$ cat src/rtl/pc_fetch_seq_pkg.sv
// Shared fetch-sequencer definitions: state encoding, reset PC and PC increment.
package pc_fetch_seq_pkg;

    typedef enum logic [1:0] {
        StIdle  = 2'd0,
        StFetch = 2'd1,
        StValid = 2'd2
    } fetch_state_e;

    localparam logic [31:0] RESET_PC_DEFAULT = 32'h0000_0000;
    localparam logic [31:0] PC_INC           = 32'd4;

    // Jump keeps the region bits of the sequential successor of the jumping instruction.
    function automatic logic [31:0] jump_target(input logic [31:0] base_pc,
                                                input logic [25:0] index);
        logic [31:0] seq_pc;
        seq_pc = base_pc + PC_INC;
        return {seq_pc[31:28], index, 2'b00};
    endfunction

endpackage

$ cat src/rtl/pc_fetch_seq_pc_reg.sv
// 32-bit program counter register with load enable.
module pc_reg
    import pc_fetch_seq_pkg::*;
#(
    parameter logic [31:0] RESET_PC = RESET_PC_DEFAULT
) (
    input  logic        clk,
    input  logic        rst,
    input  logic        load,
    input  logic [31:0] d,
    output logic [31:0] q
);

    // Hold the PC; reload only when the sequencer asks for it.
    always_ff @(posedge clk or negedge rst) begin
        if (!rst) begin
            q <= RESET_PC;
        end else if (load) begin
            q <= d;
        end
    end

endmodule

$ cat src/rtl/pc_fetch_seq.sv
// Instruction fetch sequencer: issues one fetch at a time, holds the returned
// instruction for the consumer, and handles branch/jump redirects.
module pc_fetch_seq
    import pc_fetch_seq_pkg::*;
#(
    parameter logic [31:0] RESET_PC = RESET_PC_DEFAULT
) (
    input  logic        clk,
    input  logic        rst,
    output logic        imem_req,
    output logic [31:0] imem_addr,
    input  logic        imem_ack,
    input  logic [31:0] imem_rdata,
    output logic        inst_valid,
    output logic [31:0] inst,
    output logic [31:0] inst_pc,
    input  logic        stall,
    input  logic        br_taken,
    input  logic [31:0] br_target,
    input  logic        jmp,
    input  logic [25:0] jmp_index,
    output logic [31:0] pc
);

    fetch_state_e state_q, state_d;
    logic         pend_q, pend_d;
    logic [31:0]  pend_tgt_q, pend_tgt_d;
    logic [31:0]  inst_q, inst_d;
    logic [31:0]  inst_pc_q, inst_pc_d;
    logic         pc_load;
    logic [31:0]  pc_d;
    logic         redir;
    logic [31:0]  redir_tgt;

    assign redir     = jmp | br_taken;
    assign redir_tgt = jmp ? jump_target(inst_pc_q, jmp_index) : {br_target[31:2], 2'b00};

    pc_reg #(
        .RESET_PC (RESET_PC)
    ) u_pc_reg (
        .clk  (clk),
        .rst  (rst),
        .load (pc_load),
        .d    (pc_d),
        .q    (pc)
    );

    // Next-state, pending redirect and held-instruction update.
    always_comb begin
        state_d    = state_q;
        pend_d     = pend_q;
        pend_tgt_d = pend_tgt_q;
        inst_d     = inst_q;
        inst_pc_d  = inst_pc_q;
        pc_load    = 1'b0;
        pc_d       = pc;
        unique case (state_q)
            StIdle: begin
                state_d = StFetch;
            end
            StFetch: begin
                if (imem_ack) begin
                    pend_d = 1'b0;
                    if (redir) begin
                        // A fresh redirect beats an older pending one.
                        pc_load = 1'b1;
                        pc_d    = redir_tgt;
                    end else if (pend_q) begin
                        pc_load = 1'b1;
                        pc_d    = pend_tgt_q;
                    end else begin
                        inst_d    = imem_rdata;
                        inst_pc_d = pc;
                        pc_load   = 1'b1;
                        pc_d      = pc + PC_INC;
                        state_d   = StValid;
                    end
                end else if (redir) begin
                    // Request must stay stable, so park the target until the ack.
                    pend_d     = 1'b1;
                    pend_tgt_d = redir_tgt;
                end
            end
            StValid: begin
                if (redir) begin
                    pc_load = 1'b1;
                    pc_d    = redir_tgt;
                    state_d = StFetch;
                end else if (!stall) begin
                    state_d = StFetch;
                end
            end
            default: begin
                state_d = StIdle;
            end
        endcase
    end

    // State, pending redirect and held instruction registers.
    always_ff @(posedge clk or negedge rst) begin
        if (!rst) begin
            state_q    <= StIdle;
            pend_q     <= 1'b0;
            pend_tgt_q <= 32'h0;
            inst_q     <= 32'h0;
            inst_pc_q  <= 32'h0;
        end else begin
            state_q    <= state_d;
            pend_q     <= pend_d;
            pend_tgt_q <= pend_tgt_d;
            inst_q     <= inst_d;
            inst_pc_q  <= inst_pc_d;
        end
    end

    // Outputs decode straight from state so reset drops the request at once.
    always_comb begin
        imem_req   = (state_q == StFetch);
        imem_addr  = pc;
        inst_valid = (state_q == StValid);
        inst       = inst_q;
        inst_pc    = inst_pc_q;
    end

endmodule
$ cat config.mk
export PLATFORM = asap7
export DESIGN_NAME = pc_fetch_seq
export DESIGN_NICKNAME = d
export VERILOG_FILES = /design/src/rtl/pc_fetch_seq_pkg.sv /design/src/rtl/pc_fetch_seq_pc_reg.sv /design/src/rtl/pc_fetch_seq.sv
export SDC_FILE = /design/constraint.sdc
export NUM_CORES = 1
export LEC_CHECK = 0
export BUFFER_PORTS_ARGS = -buffer_cell BUFx2_ASAP7_75t_R
export CAP_MARGIN = 0
export CORE_ASPECT_RATIO = 0.9
export CORE_UTILIZATION = 40
export CORNER = WC
export DETAILED_ROUTE_END_ITERATION = 7
export GPL_ROUTABILITY_DRIVEN = 1
export PLACE_DENSITY_LB_ADDON = 0.15
export SYNTH_ARGS = -nofsm -noshare
export SYNTH_HDL_FRONTEND = slang
export SYNTH_SLANG_ARGS = --single-unit
$ cat constraint.sdc
# times in ps, capacitances in fF
create_clock -name clk -period 680 [get_ports clk]
set_clock_uncertainty 20 [all_clocks]
set_input_delay 136 -clock clk [delete_from_list [all_inputs] [get_ports clk]]
set_output_delay 136 -clock clk [all_outputs]
set_load 2 [all_outputs]
==> impl_results.md, run 1 <==
- Clk buf depth: 2
- Worst-Skew Late Latency: 126 ps
- Sequential area share after synthesis: 44.4%
- Net Sw Power: 0.243 mW
- FF+latch count, synth: 125
- Grt total ovfl: 0
- DR WL M3: 1.12 mm
- Die height: 17.5 µm
- DIE AREA: 336 µm²
- Compound-Gate Fraction of Synth Area: 23.9%
- Period utilisation layout: 92.7%
- XOR/XNOR Fraction of Synth Area: 1.82%
- Clk slew on worst S/H paths: 24 ps
- Main combinational cell family by area after synthesis: compound AO/OA/AOI/OAI gates
- Minimum clock period after layout: 631 ps
- CTS Buf Count: 17
- Distinct cells, synth: 36
- Asr flop ratio synth: 100%
- VDD IR max: 1540 µV
- First DRT Iteration DRCs: 169
- M2 Routed Length: 1.07 mm
- CP arrival: 702 ps
- Synth Flop Type: DFFASRHQNx1
- Critical path, cell by cell: OR5x2, OR5x2, OR3x2, OR4x1, AOI221x1, OA211x2
- Most common cell in the netlist: DFFASRHQNx1
- Internal Power: 0.440 mW
- Post-CTS Hold Buffers: 0
- Ys Warns: 1
- PwrDens: 5210 nW/µm²
- Leading area contributor after synthesis: DFFASRHQNx1
- Antenna cell count: 0
- Root Buffer: BUFx4
- Endpoints failing setup: 0
- Tot Pwr: 0.684 mW
- Die width: 19.2 µm
- Vias: 8231
- FILL cells: 1538
- First-pass GRT wire length: 3.96 mm
- Switching Share: 35.5%
- Drt wl/cell: 2.12 µm
- Post-synth top cells: 125 x DFFASRHQNx1, 101 x INVx1, 96 x AO21x1
- Vias in the first global route: 7666
- # DRC: 0
- Setup Fix Bufs, Post-CTS: 0
- Max cap viols: 0
- CP Capture Type: flip-flop
- Worst Hold Class: in -> async
- Vias per cell: 6.72
- Leak Pwr: 1230 nW
- Slowest stage delay, CP: 117 ps
- Critical Path RT: 751 ps
- Syn_area_per_cell: 0.133 µm²
- Fin nets: 1193
- Fmax: 1590 MHz
- # H-tree levels: 4
- Initial core utilization: 40.4%
- Largest net degree at the start of global routing: 72
- Worst Tran Pin Value: 245 ps
- Post-CTS sizing: 0
- Unrepaired setup endpoints after global routing: false
- Outcome: completed
- Adder-cell share of the synthesized area: 0%
- I/O pin total: 226
- Slew headroom: 23.4%
- Top-area cell type share of the netlist area: 44.4%
- Post-synthesis simple-gate area fraction: 18.5%
- Rows: 57
- Critical path type: reg -> reg
- CP max stage cell: OR5x2
- Final hold vios: 0
- Clock power frac: 25.6%
- Core area: 264 µm²
- # port buffers: 217
- Synth area leaders: DFFASRHQNx1 44%, OA21x2 8.0%, AO21x1 7.9%
- Combinational fraction of design power: 37.0%
- P&R area growth vs syn: 23.1%
- Sequential share of power: 37.4%
- Post-Syn Instances: 804
- Tot GR Track Use: 9.36%
- Routed M4 length: 257 µm
- TritonCTS clock tree: built
- Most used cell, CP: OR5x2
- Worst Path Max Fanout: 15
- Post-DP HPWL: 1.95 mm
- TritonRoute pass-1 iters: 4
- Startpoint Class: flip-flop
- RePlAce Congestion: 0.562
- Fraction of layout cells with a size suffix above 1: 39.8%
- Post-Route Setup TNS: 0 ps
- Max-slew violations: 0
- Mapped Area: 107 µm²
- ANT nets after route: 0
- Final WL: 2.59 mm
- Clk sinks: 125
[flip-flops by register name, summed over array words and instances, names as in the netlist]
register / flops
pend_tgt_q: 30
u_pc_reg.q: 30
state_q: 2
inst_pc: 30
pend_q: 1
inst: 32
[cell families (layout without fill, tap and decap cells)]
| logic type | Yosys count | count (layout) |
|---|---|---|
| AOI/OAI and AO/OA | 249 | 249 |
| and+or+nand+nor | 220 | 220 |
| buffers and inverters | 196 | 373 |
| DFF | 125 | 125 |
| xor gates and xnor gates | 12 | 12 |
| other | 2 | 131 |
[layout by cell type, fill, tap and decap left out, types with 3 or more instances in the layout]
master,n
OR4x1,18
OA211x2,20
OR3x1,23
TIEHIx1,125
AOI21x1,7
AND3x1,42
OA22x2,3
OAI21x1,25
OR2x2,9
INVx1,100
OAI22x1,3
TIELOx1,6
OA21x2,84
INVx6,4
NOR2x1,16
DFFASRHQNx1,125
AO21x1,95
BUFx6f,3
XNOR2x2,11
INVx4,7
NAND2x1,69
BUFx3,5
AO32x1,3
BUFx2,231
BUFx10,16
AND2x2,34
[cell type report]
| cell class | instances | area [µm²] | area share (%) |
|---|---|---|---|
| clock buffers | 19 | 3.62 | 2.75 |
| flip-flops and latches | 125 | 47.4 | 36.1 |
| tie cells | 131 | 5.73 | 4.36 |
| inverters | 101 | 4.43 | 3.37 |
| well taps | 114 | 3.32 | 2.53 |
| repair buffers | 240 | 17.9 | 13.6 |
| clock inverters | 13 | 1.75 | 1.33 |
| multi-input cells | 481 | 47.2 | 36.0 |
[final timing paths]
| path | from | endpoint | slack (ps) | cells past startpoint |
|---|---|---|---|---|
| setup / recovery | u_pc_reg.q[5] | u_pc_reg.q[29] | 49 | 6 |
| hold / removal | rst | inst[8] | 21 | 1 |
| setup reg to reg | u_pc_reg.q[5] | u_pc_reg.q[29] | 49 | 6 |
| hold reg to reg | pend_tgt_q[31] | pend_tgt_q[31] | 64 | 1 |
| max in group asynchronous | rst | pend_tgt_q[11] | 411 | 2 |
| min in group clk | stall | state_q[1] | 29 | 2 |
[per-layer routing]
layer	GRT usage [%]	share of wire, %
M3	16.6	43
M2	23.2	41
M7	0	0
M4	3.46	9.9
M5	3.14	5.4
M6	0	0
[critical path, delay by kind of cell, from the launching register on]
kind / cells / cell delay [ps]
AND/OR/NAND/NOR: 4 / 394
flip-flops: 1 / 112
AO/OA/AOI/OAI: 2 / 68
[power groups by stage]
| stage | clock network [mW] | registers [mW] | logic, mW |
|---|---|---|---|
| after floorplan | 0 | 0.253 | 0.187 |
| after global placement | 0 | 0.259 | 0.254 |
| after detailed placement | 0 | 0.259 | 0.255 |
| after CTS | 0.177 | 0.256 | 0.256 |
| after global routing | 0.183 | 0.259 | 0.268 |
| final | 0.175 | 0.256 | 0.253 |
[through the flow]
stage	instances	utilization [%]	area (µm²)	hold WS [ps]	setup slack, ps
after floorplan	933	-	112	59.9	87.2
after global placement	1192	47.7	126	62.9	33.5
after detailed placement	1192	47.7	126	62.9	26.7
after CTS	1224	49.7	131	25.1	49.9
after global routing	1224	49.7	131	21.1	37.0
final	1224	49.7	131	20.6	49.4
No activity file was read; power rests on OpenSTA's default activity.
==> run 2, diff against run 1 <==
- CAP_MARGIN: 0 -> 5
- REMOVE_ABC_BUFFERS: default -> 1
==> run 2 against run 1 <==
  * Worst setup slack got worse by 2.0 ps
  * Sequential power about the same
  * Via count decreased by 0.17%
  * Combinational power about the same
  * Flip-flop and latch count unchanged
  * Sequential share of layout area about the same
  * Die area unchanged
  * Global-route usage decreased by 0.15 points
  * Fmax decreased by 0.32%
  * Wire length decreased by 0.96%
  * Critical path depth unchanged
==> impl_results.md, run 2 (synthesis results as in run 1) <==
- Outcome: completed
- Slew headroom: 35.5%
- Initial core utilization: 40.4%
- Fin nets: 1193
- Routed M4 length: 242 µm
- Fmax: 1580 MHz
- Unrepaired setup endpoints after global routing: false
- Post-CTS sizing: 0
- Critical path, cell by cell: OR5x2, OR5x2, OR3x2, OR4x1, AOI221x1, OA211x2
- P&R area growth vs syn: 23.0%
- WP buf/inv: 0
- Seq. cell area: 47.4 µm²
- Area of the multi-input gates: 47.2 µm²
- Critical Path Source: u_pc_reg.q[6]
- Endpoints failing setup: 0
- Setup Fix Bufs, Post-CTS: 0
- Leak Pwr: 1230 nW
- CP arrival: 702 ps
- Minimum clock period after layout: 633 ps
- Most used cell, CP: OR5x2
- TritonCTS clock tree: built
- Critical path type: reg -> reg
- VDD IR max: 1740 µV
- Post-Route Setup TNS: 0 ps
- Max FFs per register: 32
- RePlAce Congestion: 0.544
- Largest net degree at the start of global routing: 66
- Worst-Skew Late Latency: 124 ps
- Post-CTS Hold Buffers: 0
- Vias in the first global route: 7532
- CTS Buf Count: 17
- Top delay family on crit path: simple AND/OR/NAND/NOR gates
- PwrDens: 5230 nW/µm²
- Worst Tran Pin Value: 206 ps
- # H-tree levels: 4
- I/O pin total: 226
- # port buffers: 217
- Max-slew violations: 0
- ANT nets after route: 0
- M2 Routed Length: 1.02 mm
- Commonest non-fill, non-tap cells in the layout: 229 x BUFx2, 125 x DFFASRHQNx1, 125 x TIEHIx1
- Drt wl/cell: 2.10 µm
- Startpoint Class: flip-flop
- RR Startpoint: u_pc_reg.q[6]
- Most common cell after layout, fill and taps aside: BUFx2
- Worst Hold Class: in -> async
- First DRT Iteration DRCs: 200
- Core occupancy in the finished layout: 49.6%
- CP Capture Type: flip-flop
- DR WL M3: 1.16 mm
- CP max stage cell: OR5x2
- Period utilisation layout: 93.0%
- Rows: 57
- Antenna cell count: 0
- Clk slew on worst S/H paths: 24 ps
- # DRC: 0
- Vias: 8217
- Final WL: 2.57 mm
- DIE AREA: 336 µm²
- Vias per cell: 6.71
- Tot GR Track Use: 9.21%
- Clk sinks: 125
- Clk buf depth: 2
- TritonRoute pass-1 iters: 4
- First-pass GRT wire length: 3.89 mm
- Root Buffer: BUFx4
- Worst Path Max Fanout: 15
- Max cap viols: 0
- Fraction of layout cells with a size suffix above 1: 39.8%
- Final hold vios: 0
- FILL cells: 1526
- Grt total ovfl: 0
- Die width: 19.2 µm
- Core area: 264 µm²
- Slowest stage delay, CP: 118 ps
- Die height: 17.5 µm
- Post-DP HPWL: 1.87 mm
- Critical Path RT: 749 ps
run 2: area by class of cell:
class                   count  area share, %
multi-input cells         481           36.0
well taps                 114           2.53
inverters                 101           3.38
tie cells                 131           4.37
clock inverters            11          0.767
clock buffers              21           3.07
repair buffers            240           13.8
flip-flops and latches    125           36.1
run 2: worst paths after layout:
check | end | cells past startpoint | slack [ps]
setup / recovery | u_pc_reg.q[29] | 6 | 47
hold / removal | inst[15] | 1 | 23
setup reg to reg | u_pc_reg.q[29] | 6 | 47
hold reg to reg | pend_tgt_q[31] | 1 | 64
max in group asynchronous | inst_pc[16] | 2 | 421
min in group clk | state_q[1] | 2 | 29
run 2: per-stage QoR:
stage / cells / hold slack, ps / power (mW) / cell area, µm² / setup slack [ps]
6_report: 1224 / 23.2 / 0.687 / 131 / 47.4
5_1_grt: 1224 / 20.1 / 0.712 / 131 / 34.5
4_1_cts: 1224 / 25.4 / 0.691 / 131 / 50.0
3_5_place_dp: 1192 / 64.2 / 0.513 / 126 / 53.5
3_3_place_gp: 1192 / 62.9 / 0.512 / 126 / 56.1
2_1_floorplan: 838 / 59.9 / 0.424 / 105 / -222
run 2: where the power goes:
part	internal [mW]	switching, mW
clock network	0.102	0.0753
registers	0.221	0.0347
logic	0.125	0.128
run 2: worst register-to-register path: stages (launching register included):
cell,delay (ps)
DFFASRHQNx1,112
OR5x2,109
OR5x2,119
OR3x2,102
OR4x1,71
AOI221x1,22
OA211x2,44
run 2: metal layers:
metal | GRT usage, % | vias to the layer above | part of all wire (%)
M1 | - | 3090 | -
M3 | 17.2 | 482 | 45
M4 | 3.40 | 150 | 9.4
M6 | 0 | 0 | 0
M7 | 0 | - | 0
M5 | 3.49 | 0 | 5.9
M2 | 21.4 | 4495 | 40
==> run 3, diff against run 2 <==
- CELL_PAD_IN_SITES_DETAIL_PLACEMENT: default -> 0
- CELL_PAD_IN_SITES_GLOBAL_PLACEMENT: default -> 1
==> run 3 against run 2 <==
  * Largest power group unchanged
  * Critical path type unchanged
  * Combinational power barely moved
  * Final cell count fell by 0.16%
  * Critical endpoint is now u_pc_reg.q[17]
  * Utilization barely moved
  * Hold slack got worse by 7.8 ps
  * Via count rose by 1.2%
  * Sequential share of layout area barely moved
  * Sequential power barely moved
  * Global-route usage rose by 0.20 points
  * Non-clock buffer count fell by 2
  * Flip-flop and latch count did not move
  * Wire length rose by 1.4%
  * Count of clock-buffer cells in the layout did not move
==> impl_results.md, run 3 (synthesis results as in run 1) <==
- Outcome: completed
- PwrDens: 5240 nW/µm²
- Most used cell, CP: OR5x2
- TritonCTS clock tree: built
- FILL cells: 1488
- Post-Place Cells: 1190
- CP arrival: 691 ps
- Clock power frac: 25.9%
- Tot GR Track Use: 9.41%
- ANT nets after route: 0
- Core area: 264 µm²
- Switching Share: 34.6%
- RePlAce Congestion: 0.547
- Worst-Skew Late Latency: 125 ps
- Worst reg2reg path depth: 7
- Area of the multi-input gates: 47.2 µm²
- Vias per cell: 6.81
- Tot Pwr: 0.687 mW
- Worst Tran Pin Value: 212 ps
- Die height: 17.5 µm
- CTS Buf Count: 17
- Max FFs per register: 32
- Worst Path Max Fanout: 12
- Seq. cell area: 47.4 µm²
- Largest net degree at the start of global routing: 61
- Clk buf depth: 2
- Max cap viols: 0
- VDD IR max: 1630 µV
- Clk slew on worst S/H paths: 23 ps
- Final WL: 2.60 mm
- Max-slew violations: 0
- Leak Pwr: 1230 nW
- Setup Fix Bufs, Post-CTS: 0
- Most common cell after layout, fill and taps aside: BUFx2
- Worst R2R Setup Slack: 56 ps
- Commonest non-fill, non-tap cells in the layout: 228 x BUFx2, 125 x DFFASRHQNx1, 125 x TIEHIx1
- Capture point of the worst reg-to-reg path: u_pc_reg.q[17]
- Unrepaired setup endpoints after global routing: false
- Minimum clock period after layout: 624 ps
- Net Sw Power: 0.238 mW
- Drt wl/cell: 2.13 µm
- Vias: 8317
- Critical Path RT: 747 ps
- Final hold vios: 0
- Root Buffer: BUFx4
- Period utilisation layout: 91.8%
- Rows: 57
- P&R area growth vs syn: 22.9%
- Clk sinks: 125
- Critical path type: reg -> reg
- # DRC: 0
- Fraction of layout cells with a size suffix above 1: 39.7%
- Vias in the first global route: 7551
- Layout Cells excl Fill: 1222
- Post-DP HPWL: 1.85 mm
- First-pass GRT wire length: 3.95 mm
- Die width: 19.2 µm
- Fin nets: 1191
- I/O pin total: 226
- Post-CTS Hold Buffers: 0
- # H-tree levels: 4
- TritonRoute pass-1 iters: 4
- Slowest stage delay, CP: 112 ps
- Worst Hold Class: in -> async
- CP Capture Type: flip-flop
- Grt total ovfl: 0
- Endpoints failing setup: 0
- Internal Power: 0.448 mW
- Startpoint Class: flip-flop
- Slew headroom: 33.8%
- Post-CTS sizing: 0
- Critical path, cell by cell: OR5x2, OR5x2, BUFx2, OR4x1, AO221x1, OA211x2, OAI22x1
- Sequential share of power: 37.1%
- # port buffers: 217
- Fmax: 1600 MHz
- Combinational fraction of design power: 37.0%
- RR Startpoint: u_pc_reg.q[6]
- DIE AREA: 336 µm²
- Antenna cell count: 0
- CP max stage cell: DFFASRHQNx1
- First DRT Iteration DRCs: 219
- Initial core utilization: 40.4%
run 3: cell types whose count changed in the layout (fill, tap and decap cells not counted):
cell	change
BUFx6f	+1
INVx5	+4
BUFx2	-1
INVx6	-2
INVx4	-2
BUFx3	-2
run 3: critical path, delay by kind of cell (launching register included):
kind	cells	cell delay, ps
flip-flops	1	112
AND/OR/NAND/NOR	3	270
AO/OA/AOI/OAI	3	122
buffers and inverters	1	61
run 3: power by group through the flow:
stage          clock network, mW  logic (mW)  registers [mW]
2_1_floorplan                  0       0.167           0.257
3_3_place_gp                   0       0.255           0.258
3_5_place_dp                   0       0.255           0.258
4_1_cts                    0.180       0.257           0.255
5_1_grt                    0.186       0.268           0.258
6_report                   0.178       0.254           0.255
run 3: layout make-up:
class | count | area share (%)
tap | 114 | 2.54
clock buffer | 21 | 3.07
clock inverter | 11 | 0.767
inverter | 101 | 3.38
multi-input combinational | 481 | 36.0
tie | 131 | 4.37
sequential | 125 | 36.1
timing repair buffer | 238 | 13.7
run 3: worst max path at each step:
stage | start | end | slack [ps] | depth (start not counted)
floorplan | pend_q | inst_pc[10] | -222 | 3
global placement | u_pc_reg.q[6] | u_pc_reg.q[17] | 62 | 7
detailed placement | u_pc_reg.q[6] | u_pc_reg.q[17] | 61 | 7
CTS | u_pc_reg.q[6] | u_pc_reg.q[17] | 56 | 7
global route | u_pc_reg.q[6] | u_pc_reg.q[17] | 44 | 7
finish | u_pc_reg.q[6] | u_pc_reg.q[17] | 56 | 7
run 3: metal layers:
| metal | vias to the layer above | track usage (%) | routed length (µm) |
|---|---|---|---|
| M3 | 521 | 17.7 | 1180 |
| M1 | 3085 | - | - |
| M6 | 0 | 0 | 0 |
| M7 | - | 0 | 0 |
| M2 | 4572 | 22.4 | 1050 |
| M4 | 137 | 3.47 | 252 |
| M5 | 2 | 2.81 | 120 |
run 3: through the flow:
stage	util (%)	setup TNS, ps	worst slack [ps]	hold WS, ps	cell area, µm²
finish	49.6	0	56.0	15.4	131
global placement	47.7	0	61.9	64.8	126
global route	49.6	0	44.0	9.99	131
floorplan	-	-10997	-222	59.9	105
CTS	49.6	0	56.5	17.6	131
detailed placement	47.7	0	61.0	65.6	126
